<file path="src/rtl/mul_sqrt_2_if.sv">
// Stream interface for mul_sqrt_2: sample in, scaled sample out, valid/ready on both sides.
interface mul_sqrt_2_if #(parameter int N = 3);
  localparam int W = 2**N;

  logic signed [W-1:0] in_data;
  logic                in_valid;
  logic                in_ready;
  logic signed [W-1:0] out_data;
  logic                out_valid;
  logic                out_ready;
  logic                out_sat;

  modport master (output in_data, in_valid, out_ready,
                  input  in_ready, out_data, out_valid, out_sat);
  modport slave  (input  in_data, in_valid, out_ready,
                  output in_ready, out_data, out_valid, out_sat);
endinterface

</file>
<file path="src/rtl/mul_sqrt_2.sv">
// x*sqrt(2) ~= x + x>>>2 + x>>>3 + x>>>5 + x>>>7, two-stage valid/ready pipeline.
// Define MUL_SQRT_2_SAT_EN to clip the result to W bits and flag it on out_sat.
module mul_sqrt_2 #(
  parameter int N = 3
) (
  input  logic         clk,
  input  logic         rst,
  mul_sqrt_2_if.slave  s
);
  localparam int W      = 2**N;
  localparam int STAGES = 2;
`ifdef MUL_SQRT_2_SAT_EN
  localparam int TW = W + 2;
`else
  // wrap mode keeps only the low W bits, and modular adds need no headroom
  localparam int TW = W;
`endif

  typedef struct packed {
    logic signed [TW-1:0] a;
    logic signed [TW-1:0] b;
    logic signed [TW-1:0] c;
  } s1_t;

  logic [STAGES:1]     vld_pipe;
  logic                adv1, adv2, in_xfer;
  logic signed [TW-1:0] xe, sum;
  logic signed [W-1:0] res_d, res_q;
  s1_t                 s1_d, s1_q;

  assign adv2       = ~vld_pipe[2] | s.out_ready;
  assign adv1       = ~vld_pipe[1] | adv2;
  assign in_xfer    = s.in_valid & adv1;
  assign s.in_ready = adv1;
  assign s.out_valid = vld_pipe[2];
  assign s.out_data  = res_q;

  assign xe = TW'(s.in_data);

  always_comb begin
    s1_d.a = xe + (xe >>> 2);
    s1_d.b = (xe >>> 3) + (xe >>> 5);
    s1_d.c = xe >>> 7;
  end

  assign sum = s1_q.a + s1_q.b + s1_q.c;

`ifdef MUL_SQRT_2_SAT_EN
  localparam logic signed [TW-1:0] MAXV = {3'b000, {(W-1){1'b1}}};
  localparam logic signed [TW-1:0] MINV = {3'b111, {(W-1){1'b0}}};
  logic sat_d, sat_q;

  always_comb begin
    res_d = sum[W-1:0];
    sat_d = 1'b0;
    if (sum > MAXV) begin
      res_d = MAXV[W-1:0];
      sat_d = 1'b1;
    end else if (sum < MINV) begin
      res_d = MINV[W-1:0];
      sat_d = 1'b1;
    end
  end

  always_ff @(posedge clk) begin
    if (rst)                        sat_q <= 1'b0;
    else if (vld_pipe[1] & adv2)    sat_q <= sat_d;
  end

  assign s.out_sat = sat_q;
`else
  assign res_d     = sum;
  assign s.out_sat = 1'b0;
`endif

  always_ff @(posedge clk) begin
    if (rst) begin
      vld_pipe <= '0;
      s1_q     <= '0;
      res_q    <= '0;
    end else begin
      if (in_xfer) begin
        s1_q        <= s1_d;
        vld_pipe[1] <= 1'b1;
      end else if (vld_pipe[1] & adv2) begin
        vld_pipe[1] <= 1'b0;
      end
      // stage 2 refills from stage 1 whenever it can move; drains only when stage 1 is empty
      if (vld_pipe[1] & adv2) begin
        res_q       <= res_d;
        vld_pipe[2] <= 1'b1;
      end else if (vld_pipe[2] & s.out_ready) begin
        vld_pipe[2] <= 1'b0;
      end
    end
  end
endmodule

</file>
<file path="src/flat_wrapper.sv">
// flat-port wrapper written by rule: the top's interface ports become plain ports
module mul_sqrt_2_flat 
#(
  parameter int N = 3
)
  (clk, rst, s_in_data, s_in_valid, s_out_ready, s_in_ready, s_out_data, s_out_valid, s_out_sat);
  mul_sqrt_2_if #(.N(N)) s_i ();
  input  logic clk;
  input  logic rst;
  input wire logic [$bits(s_i.in_data)-1:0] s_in_data;
  input wire logic [$bits(s_i.in_valid)-1:0] s_in_valid;
  input wire logic [$bits(s_i.out_ready)-1:0] s_out_ready;
  output wire logic [$bits(s_i.in_ready)-1:0] s_in_ready;
  output wire logic [$bits(s_i.out_data)-1:0] s_out_data;
  output wire logic [$bits(s_i.out_valid)-1:0] s_out_valid;
  output wire logic [$bits(s_i.out_sat)-1:0] s_out_sat;
  assign s_i.in_data = s_in_data;
  assign s_i.in_valid = s_in_valid;
  assign s_i.out_ready = s_out_ready;
  assign s_in_ready = s_i.in_ready;
  assign s_out_data = s_i.out_data;
  assign s_out_valid = s_i.out_valid;
  assign s_out_sat = s_i.out_sat;
  mul_sqrt_2 #(.N(N)) u_core (.clk(clk), .rst(rst), .s(s_i));
endmodule
</file>
<file path="config.mk">
export PLATFORM = ihp-sg13g2
export DESIGN_NAME = mul_sqrt_2_flat
export DESIGN_NICKNAME = d
export VERILOG_FILES = /design/src/rtl/mul_sqrt_2_if.sv /design/src/rtl/mul_sqrt_2.sv /design/src/flat_wrapper.sv
export SDC_FILE = /design/constraint.sdc
export NUM_CORES = 1
export LEC_CHECK = 0
export BUFFER_PORTS_ARGS = -buffer_cell sg13g2_buf_2
export CAP_MARGIN = 20
export CELL_PAD_IN_SITES_DETAIL_PLACEMENT = 1
export CELL_PAD_IN_SITES_GLOBAL_PLACEMENT = 1
export CORE_ASPECT_RATIO = 1.2
export CORE_MARGIN = 24
export CORE_UTILIZATION = 40
export DETAILED_ROUTE_END_ITERATION = 16
export PLACE_DENSITY = 0.73
export SLEW_MARGIN = 20
export SYNTH_ARGS = -nofsm -noshare
export SYNTH_HDL_FRONTEND = slang
export SYNTH_SLANG_ARGS = --single-unit
</file>
<file path="constraint.sdc">
create_clock -name clk -period 1.7 [get_ports clk]
set_input_delay 0 -clock clk [delete_from_list [all_inputs] [get_ports clk]]
set_output_delay 0 -clock clk [all_outputs]
set_load 0.05 [all_outputs]
</file>
### Word-level counts from Yosys, hierarchy flattened

Cells that the tools add are included.

* add/subtract/negate cells: 4
* muxes and demuxes: 4
* bitwise logic cells: 7
* reduce and logical (&&, ||, !) cells: 2

Operators with widths (count)
* 8-bit by 1-bit adder with 8-bit output: 1
* 8-bit by 6-bit adder with 8-bit output: 1
* 8-bit adder: 1
* 5-bit by 3-bit adder with 6-bit output: 1
* 1-bit 2-to-1 mux: 4
* 2-bit nonzero test: 2
* 1-bit bitwise AND: 3
* 1-bit inverter: 2
* 1-bit bitwise OR: 2

* bits in registers: 27
* input bits: 12
* output and inout bits: 11

### Longest topological paths before layout

Gate-level depths: netlist of the first run.

* depth in word-level cells: 5
* depth in mapped cells: 9

### Worst setup path before layout of the first run

OpenSTA, ideal clock, no wires.

* path kind: register to register
* from: register u_core.s1_q[19] (netlist name)
* to: register u_core.res_q[6], in the netlist u_core.s.out_data[6]
* arrival time: 1269 ps
* setup slack: 309 ps
* stages on the path, launching flop included: 9
* period minus slack after synthesis: 1391 ps
* path through: dfrbpq_1 > buf_8 > xnor2_1 > and2_1 > nor4_2 > nand3_1 > o21ai_1 > mux2_1 > a21oi_2

* word-level cells in the longest chain between the ends: 2

RTL lines
* start: declaration: RTL line mul_sqrt_2.sv:29 `s1_t s1_d, s1_q;`
* start signal: assignment: RTL line mul_sqrt_2.sv:79 `s1_q <= '0;`
* start signal: assignment: RTL line mul_sqrt_2.sv:83 `s1_q <= s1_d;`
* 8-bit adder: RTL line mul_sqrt_2.sv:46 `assign sum = s1_q.a + s1_q.b + s1_q.c;`
* 8-bit by 1-bit adder with 8-bit output: RTL line mul_sqrt_2.sv:46
* end signal: assignment: RTL line mul_sqrt_2.sv:90 `res_q <= res_d;`
* end: declaration: RTL line mul_sqrt_2.sv:28 `logic signed [W-1:0] res_d, res_q;`

No other way between the ends.
A chain may end at the register's enable or synchronous reset.

### Worst setup path in the final report of the first run

* from: register u_core.s1_q[11] (netlist name)
* to: register u_core.res_q[6], in the netlist u_core.s.out_data[6]

The elaborated chain is that of the path after synthesis.

==> flow_metrics.tcl, run 1 <==
set metrics [dict create \
    fp.dieW_um 134 \
    ys_seq_area_share_pct 33.0 \
    globalRouteOverflowTotal 0 \
    yosys_warnings 1 \
    cts_sinks 24 \
    yosys.area.top_type "dfrbpq_1" \
    whs_ns 0.0177 \
    grt_usage_pct 4.52 \
    dp_hpwl_um 5300 \
    leakagePower_nw 261 \
    ys_top_cells_by_area "dfrbpq_1, nand2_1, a21oi_1, nor2_1, o21ai_1" \
    fin_crit_sh_pct 89.1 \
    grt_max_degree 9 \
    diodes 0 \
    clk_path_buf_depth 2 \
    drt_iter0_drc 54 \
    cts_setup_buffers 0 \
    vdd_drop_max_v 0.00235 \
    wirelength_um 6510 \
    crit_end "u_core.s.out_data[6]" \
    grt_pass1_vias 2016 \
    clkPwrFrac_pct 16.8 \
    antenna_left 0 \
    well_tap_count 0 \
    die_h_um 151 \
    min_path_type "input pin to flip-flop" \
    r2r-start "u_core.s1_q[11]" \
    swShare_pct 24.2 \
    final_common_cell "nand2_1" \
    drv_cap 0 \
    cts_buffers 5 \
    core-area_um2 8440 \
    critPathLaunch "u_core.s1_q[11]" \
    syn_area_per_cell_um2 13.0 \
    cts_tree "built" \
    cp_max_fo 7 \
    vias 1907 \
    ys_types 33 \
    cp-end-kind "flip-flop" \
    power.net_switching_w 0.000335 \
    layout-drive-gt1-share_pct 8.92 \
    required_ns 1.77 \
    final_nets 339 \
    syn-cell-area_um2 3560 \
    clock-root-buffer "buf_4" \
    initial_utilization_pct 42.2 \
    fp.dieArea_um2 20300 \
    gp_congestion 0.485 \
    final_cells 325 \
    period_needed_ns 1.51 \
    placedCellCount 319 \
    htreeDepth 2 \
    reg2reg_slack_ns 0.19 \
    synth_top_area_share_pct 33.0 \
    reg2regPathDepth 7 \
    antenna_found_initial 0 \
    wl_per_cell_um 20.0 \
    placed_area_um2 3890 \
    pwr-share-seq_pct 60.7 \
    clk_latency_ns 0.20 \
    pwr-share-comb_pct 22.5 \
    r2r_end "u_core.s.out_data[6]" \
    p_per_area_nw_per_um2 348 \
    netlist_instances 275 \
    criticalPathCategory "flip-flop to flip-flop" \
    drv_slew 0 \
    stdcell_area_um2 3980 \
    io_pins 23 \
    fin_util_pct 47.2 \
    grt_pass1_wl_um 11100 \
    clock_skew_ns 0.00605 \
    detail_route.vias_per_cell 5.87 \
    setup_viol 0 \
    portBuffers 21 \
    clkTransAtPathRegs_ns 0.05 \
    rows 26 \
    fillers 640 \
    outcome "completed" \
    p_int_w 0.00105 \
    synth.ff_latch_count 24 \
    worst_pin_slew_ns 0.247 \
    drc 0 \
    rsz0062_at_grt "no" \
    syn2layout_area_growth_pct 11.8 \
    setup.worst_path.start_class "flip-flop" \
    first_pass_iters 4 \
    slew_headroom_pct 90.1 \
    max_freq_ghz 0.660 \
    final_cell_mix "nand2_1, nor2_1, a21oi_1, dfrbpq_1, tiehi" \
    finalHoldViolations 0 \
    fin_tns_setup_ns 0 \
    drv_fanout 0 \
    critPathArrivalTime_ns 1.59 \
]
-- what timing repair did --
item | CTS | global route
gates resized for setup | 0 | 0
hold endpoints to repair | 1 | 0
hold buffers | 1 | 0
-- per-layer routing --
metal / share of wire [%] / wire length (µm) / global-route usage [%] / vias up
Metal2: 57 / 3690 / 11.5 / 866
Metal3: 43 / 2770 / 6.99 / 13
Metal1: - / - / - / 1028
Metal5: 0 / 0 / 0 / -
Metal4: 0.80 / 52 / 0 / 0
-- worst max-delay path: stages (launching register included) --
cell      delay [ns]
dfrbpq_1        0.22
xnor2_1         0.24
nor3_1          0.11
nor4_2          0.17
nand3_1         0.24
o21ai_1         0.17
mux2_1          0.19
a21oi_2         0.06
-- registers in the layout, summed over array words and instances (netlist names) --
| name | cells |
|---|---|
| u_core.s1_q | 14 |
| u_core.s.out_data | 8 |
| u_core.vld_pipe | 2 |
-- layout make-up --
cell class	count	area, µm²	share of cell area (%)
timing repair buffer	40	337	8.47
tie	25	181	4.56
inverter	10	54.4	1.37
multi-input combinational	221	2160	54.3
clock buffer	5	72.6	1.82
sequential	24	1180	29.5
-- cells in the mapped netlist --
cell      instances
buf_2             2
a21oi_1          28
or3_1             1
or2_1             4
a21oi_2           1
and4_1            1
xor2_1           11
nor4_2            1
nor2_1           29
tielo             1
o21ai_1          22
buf_8             1
nor3_1           10
a221oi_1          4
a22oi_1           7
and2_1            9
nand3_1           9
mux2_1            3
tiehi             1
inv_1            10
nor2b_1           6
a21o_1            5
buf_1            14
nand2b_1          7
or4_1             1
nand2_1          38
buf_4             1
or3_2             1
nand3b_1          4
dfrbpq_1         24
and3_1            2
xnor2_1          13
nand4_1           4
-- how the worst min path moves through the flow --
stage,end,from,cells past startpoint,slack [ns]
3_5_place_dp,u_core.vld_pipe[1],s_in_valid,3,0.19
6_report,u_core.s1_q[14],s_in_data[7],3,0.02
5_1_grt,u_core.s1_q[14],s_in_data[7],3,0.04
3_3_place_gp,u_core.vld_pipe[1],s_in_valid,3,0.18
4_1_cts,u_core.s1_q[14],s_in_data[7],3,0.02
2_1_floorplan,u_core.vld_pipe[1],s_in_valid,2,0.10
-- cell families after synthesis --
logic type / count (synthesis) / share of synthesized area, %
other cells: 2 / 0.407
mux: 3 / 1.53
flops: 24 / 33.0
compound gates: 67 / 18.7
xor+xnor: 24 / 9.78
simple gates: 127 / 30.7
buf+inv: 28 / 5.96
-- through the flow --
stage	power (W)	setup WS, ns
3_3_place_gp	0.00116	0.247
5_1_grt	0.00146	0.0453
3_5_place_dp	0.00116	0.184
2_1_floorplan	0.00109	0.309
6_report	0.00139	0.185
4_1_cts	0.00140	0.176
-- power groups by stage --
stage               Sequential (W)  Clock (W)  Combinational [W]
finish                    0.000841   0.000232           0.000312
global route              0.000845   0.000271           0.000349
CTS                       0.000842   0.000242           0.000314
detailed placement        0.000852          0           0.000311
global placement          0.000850          0           0.000308
floorplan                 0.000865          0           0.000227
Note: power is estimated with default switching activity, not from simulation.
==> run 2: changes to the inputs <==
- ABC_AREA: default -> 1
- PLACE_DENSITY: 0.73 -> 0.74
==> flow_metrics.tcl, run 2 <==
set metrics [dict create \
    initial_utilization_pct 42.7 \
    final_cells 256 \
    synth_common_cells "nand2_1, o21ai_1, a21oi_1, dfrbpq_1, inv_1" \
    placed_area_um2 3200 \
    power_w 0.00135 \
    setup_viol 0 \
    fp.dieArea_um2 17600 \
    first_pass_iters 4 \
    antenna_left 0 \
    fillers 516 \
    portBuffers 21 \
    pwr-share-seq_pct 62.3 \
    required_ns 1.78 \
    grt_pass1_wl_um 8090 \
    grt_max_degree 9 \
    p_int_w 0.00104 \
    io_pins 23 \
    cts_sinks 24 \
    cp_common_cell "nand2_1" \
    cts_tree "built" \
    synth_most_common_cell "nand2_1" \
    pwr-share-comb_pct 20.7 \
    rsz0062_at_grt "no" \
    cts_buffers 5 \
    fin_tns_setup_ns 0 \
    core-area_um2 6680 \
    placedCellCount 249 \
    fin_crit_sh_pct 89.0 \
    worstPathCellList "inv_2 > nand2_1 > nand2_1 > nand2_1 > nand2_1 > nor2_2 > a21oi_2 > nand2_2 > nand3_1 > nand2_2 > nand2_2 > nand2_2 > nand2_2 > nand2_1 > nand3_1 > nand2_1 > a21oi_2" \
    clk_path_buf_depth 2 \
    top_register "u_core.s1_q" \
    well_tap_count 0 \
    criticalPathCategory "flip-flop to flip-flop" \
    min_path_type "input pin to flip-flop" \
    finalHoldViolations 0 \
    stdcell_area_um2 3300 \
    yosys_most_used_dff "dfrbpq_1" \
    ys_types 23 \
    fp.dieW_um 125 \
    grt_usage_pct 4.05 \
    htreeDepth 2 \
    reg2regPathDepth 17 \
    synth.ff_latch_count 24 \
    syn-cell-area_um2 2850 \
    cp_slowest_stage_delay_ns 0.23 \
    drv_fanout 0 \
    final_cell_mix "nand2_1, o21ai_1, a21oi_1, tiehi, dfrbpq_1" \
    synth_top_area_share_pct 41.2 \
    critPathBufInv 1 \
    power.net_switching_w 0.000312 \
    ys_top_cells_by_area "dfrbpq_1, o21ai_1, xnor2_1, nand2_1, a21oi_1" \
    drv_cap 0 \
    ys_seq_area_share_pct 41.2 \
    period_needed_ns 1.51 \
    vias 1318 \
    clkTransAtPathRegs_ns 0.05 \
    cp_max_fo 7 \
    drt_iter0_drc 63 \
    cp.depth 17 \
    final_common_cell "nand2_1" \
    max_freq_ghz 0.661 \
    syn2layout_area_growth_pct 15.7 \
    clock_skew_ns 0.00357 \
    wirelength_um 4900 \
    fin_util_pct 49.5 \
    globalRouteOverflowTotal 0 \
    yosys.area.top_type "dfrbpq_1" \
    critPathArrivalTime_ns 1.59 \
    drv_slew 0 \
    antenna_found_initial 0 \
    detail_route.vias_per_cell 5.15 \
    clk_latency_ns 0.19 \
    outcome "completed" \
    leakagePower_nw 196 \
    netlist_instances 204 \
    diodes 0 \
    wl_per_cell_um 19.1 \
    gp_congestion 0.490 \
    crit_slowest_cell "dfrbpq_2" \
    final_nets 270 \
    layout-drive-gt1-share_pct 14.8 \
    critPathTopFamily "simple AND/OR/NAND/NOR gates" \
    largest_reg_flops 14 \
    p_per_area_nw_per_um2 409 \
    grt_pass1_vias 1422 \
    cp-end-kind "flip-flop" \
    yosys_warnings 1 \
    rows 23 \
    slew_headroom_pct 91.5 \
    die_h_um 141 \
    dp_hpwl_um 4030 \
    setup.worst_path.start_class "flip-flop" \
    drc 0 \
    vdd_drop_max_v 0.00791 \
    swShare_pct 23.1 \
    syn_area_per_cell_um2 14.0 \
    worst_pin_slew_ns 0.213 \
    clkPwrFrac_pct 17.0 \
    reg2reg_slack_ns 0.19 \
    hold_depth 4 \
    clock-root-buffer "buf_4" \
]
run 2: changes by cell type after synthesis, moves of 4 or more:
cell / before / now
nor2_1: 29 / 5
inv_1: 10 / 20
nor3_1: 10 / 0
and2_1: 9 / 1
buf_1: 14 / 6
o21ai_1: 22 / 30
a22oi_1: 7 / 0
nand2_2: 0 / 6
nand2_1: 38 / 33
a21oi_1: 28 / 24
nand3b_1: 4 / 0
nand4_1: 4 / 0
xnor2_1: 13 / 17
run 2: kinds of logic (layout without fill, tap and decap cells):
group | after synthesis | count (layout) | synth area share [%]
flip-flops | 24 | 24 | 41.2
AND/OR/NAND/NOR | 63 | 63 | 18.1
AO/OA/AOI/OAI | 59 | 59 | 19.6
other | 2 | 25 | 0.509
buffers and inverters | 28 | 57 | 6.42
XOR/XNOR | 28 | 28 | 14.2
run 2: timing repair:
item / CTS / global route
endpoints found under the setup margin: 0 / 1
gates resized for setup: 0 / 2
endpoints found under the hold margin: 3 / 0
setup buffers: 0 / 1
hold buffers: 1 / 0
run 2: worst reg2reg max path: cells and delay by family, from the launching register on:
kind | cells | stage delay, ns
and+or+nand+nor | 14 | 0.94
DFF | 1 | 0.23
AOI/OAI and AO/OA | 2 | 0.14
buffers and inverters | 1 | 0.07
run 2: routing by layer:
layer	up-vias	global-route usage, %	wire length (µm)	part of all wire [%]
Metal1	761	-	-	-
Metal4	0	0	22	0.45
Metal2	553	10.7	2860	58
Metal5	-	0	0	0
Metal3	4	6.10	2020	41
run 2: area by class of cell:
type / count / area [µm²] / area share (%)
inverter: 21 / 116 / 3.52
clock buffer: 5 / 72.6 / 2.20
tie: 25 / 181 / 5.49
timing repair buffer: 31 / 274 / 8.30
multi-input combinational: 150 / 1480 / 44.8
sequential: 24 / 1180 / 35.7
run 2: final timing paths:
kind	startpoint	end
worst max-delay path	u_core.s1_q[14]	u_core.s.out_data[7]
worst min-delay path	s_out_ready	u_core.vld_pipe[2]
worst max register to register	u_core.s1_q[14]	u_core.s.out_data[7]
worst min register to register	u_core.s1_q[8]	u_core.s1_q[8]
run 2: power by group through the flow:
stage	sequential (W)	combinational [W]	clock, W
5_1_grt	0.000844	0.000317	0.000260
3_5_place_dp	0.000850	0.000278	0
4_1_cts	0.000841	0.000282	0.000240
2_1_floorplan	0.000871	0.000193	0
6_report	0.000841	0.000280	0.000229
3_3_place_gp	0.000849	0.000274	0
run 2: stage by stage:
step	setup slack, ns	hold WS [ns]
2_1_floorplan	0.167	0.0527
3_3_place_gp	0.201	0.143
3_5_place_dp	0.0870	0.144
4_1_cts	0.0677	0.0171
5_1_grt	0.00361	0.0191
6_report	0.187	0.0243
==> run 3: changes to the inputs <==
- CORE_ASPECT_RATIO: 1.2 -> default
- CORE_MARGIN: 24 -> default
==> flow_metrics.tcl, run 3 (synthesized netlist as in run 2, its figures left out) <==
set metrics [dict create \
    vdd_drop_max_v 0.00344 \
    min_to "u_core.vld_pipe[2]" \
    fin_tns_setup_ns 0 \
    reg2regPathDepth 12 \
    fp.dieW_um 119 \
    drc 0 \
    antenna_left 0 \
    setup_ws_ns 0.206 \
    detail_route.vias_per_cell 5.16 \
    rows 21 \
    io_pins 23 \
    htreeDepth 2 \
    critPathArrivalTime_ns 1.57 \
    dp_hpwl_um 3920 \
    diodes 0 \
    multi_input_area_um2 1480 \
    grt_pass1_wl_um 8110 \
    wirelength_um 4720 \
    hold_depth 4 \
    p_per_area_nw_per_um2 409 \
    final_common_cell "nand2_1" \
    required_ns 1.77 \
    cp-end-kind "flip-flop" \
    antenna_found_initial 0 \
    worst_pin_slew_ns 0.208 \
    syn2layout_area_growth_pct 15.6 \
    fillers 508 \
    leakagePower_nw 194 \
    r2r-start "u_core.s1_q[14]" \
    min_path_type "input pin to flip-flop" \
    slew_headroom_pct 91.7 \
    die_h_um 119 \
    rsz0062_at_grt "no" \
    clkTransAtPathRegs_ns 0.05 \
    clk_path_buf_depth 2 \
    clock-root-buffer "buf_4" \
    final_nets 270 \
    regArea_um2 1180 \
    fin_util_pct 49.5 \
    final_cell_mix "nand2_1, o21ai_1, a21oi_1, tiehi, dfrbpq_1" \
    drv_fanout 0 \
    initial_utilization_pct 42.8 \
    cts_setup_buffers 0 \
    drv_cap 0 \
    r2r_end "u_core.s.out_data[7]" \
    core-area_um2 6670 \
    fin_crit_sh_pct 87.9 \
    cts_buffers 5 \
    cts_sinks 24 \
    max_freq_ghz 0.669 \
    criticalPathCategory "flip-flop to flip-flop" \
    gp_congestion 0.474 \
    clock_skew_ns 0.00152 \
    reg2reg_slack_ns 0.21 \
    setup.worst_path.start_class "flip-flop" \
    clk_latency_ns 0.19 \
    hp-start "s_out_ready" \
    portBuffers 21 \
    period_needed_ns 1.49 \
    cts_tree "built" \
    setup_viol 0 \
    drv_slew 0 \
    layout-drive-gt1-share_pct 14.5 \
    outcome "completed" \
    first_pass_iters 4 \
    finalHoldViolations 0 \
    wl_per_cell_um 18.4 \
    grt_max_degree 9 \
    top_register "u_core.s1_q" \
    grt_pass1_vias 1447 \
    cp_max_fo 8 \
    largest_reg_flops 14 \
    fp.dieArea_um2 14300 \
    grt_usage_pct 4.96 \
    well_tap_count 0 \
    dpl_worst_slack_ns 0.152 \
    vias 1320 \
    drt_iter0_drc 31 \
    globalRouteOverflowTotal 0 \
]
==> run 3: area by class of cell <==
cell class | instances | share of cell area (%)
clock buffer | 5 | 2.20
inverter | 21 | 3.52
timing repair buffer | 31 | 8.25
tie | 25 | 5.50
sequential | 24 | 35.7
multi-input combinational | 150 | 44.9
==> run 3: repair_timing <==
| item | in CTS | in global routing |
|---|---|---|
| endpoints found under the hold margin | 3 | 0 |
| resized for setup | 0 | 1 |
| hold buffers | 1 | 0 |
| endpoints found under the setup margin | 0 | 1 |
==> run 3: critical path, cell delays in order (launching register included) <==
cell	delay [ns]
dfrbpq_2	0.24
buf_1	0.15
xnor2_1	0.14
xnor2_1	0.13
xnor2_1	0.13
nand3_1	0.14
nand2_2	0.07
nand2_2	0.07
nand3_1	0.05
nand3_1	0.09
nand2_1	0.05
nand2_1	0.06
a21oi_2	0.06
==> run 3: worst max-delay path by stage <==
stage	from	end	slack, ns
final	u_core.s1_q[14]	u_core.s.out_data[7]	0.21
after global routing	u_core.s1_q[14]	u_core.s.out_data[7]	0.03
after CTS	u_core.s1_q[14]	u_core.s.out_data[7]	0.14
after detailed placement	u_core.s1_q[14]	u_core.s.out_data[7]	0.15
after global placement	u_core.s1_q[14]	u_core.s.out_data[7]	0.23
after floorplan	u_core.vld_pipe[2]	u_core.s1_q[16]	0.17
==> run 3: where the power goes <==
group,total (W),switching [W],internal [W]
Clock,0.000231,0.000122,0.000109
Sequential,0.000841,0.0000225,0.000818
Combinational,0.000279,0.000169,0.000110
==> run 3: layer usage <==
metal,GRT usage (%),wire (µm),part of all wire [%]
Metal5,0,0,0
Metal4,0,25,0.53
Metal2,12.5,2590,55
Metal3,7.85,2110,45
==> run 3: through the flow <==
step	hold slack, ns	area, µm²	power [W]	std cells
3_3_place_gp	0.146	3210	0.00112	250
2_1_floorplan	0.0527	3020	0.00106	227
4_1_cts	0.0207	3300	0.00136	256
5_1_grt	0.0368	3300	0.00142	256
3_5_place_dp	0.145	3210	0.00113	250
6_report	0.0290	3300	0.00135	256
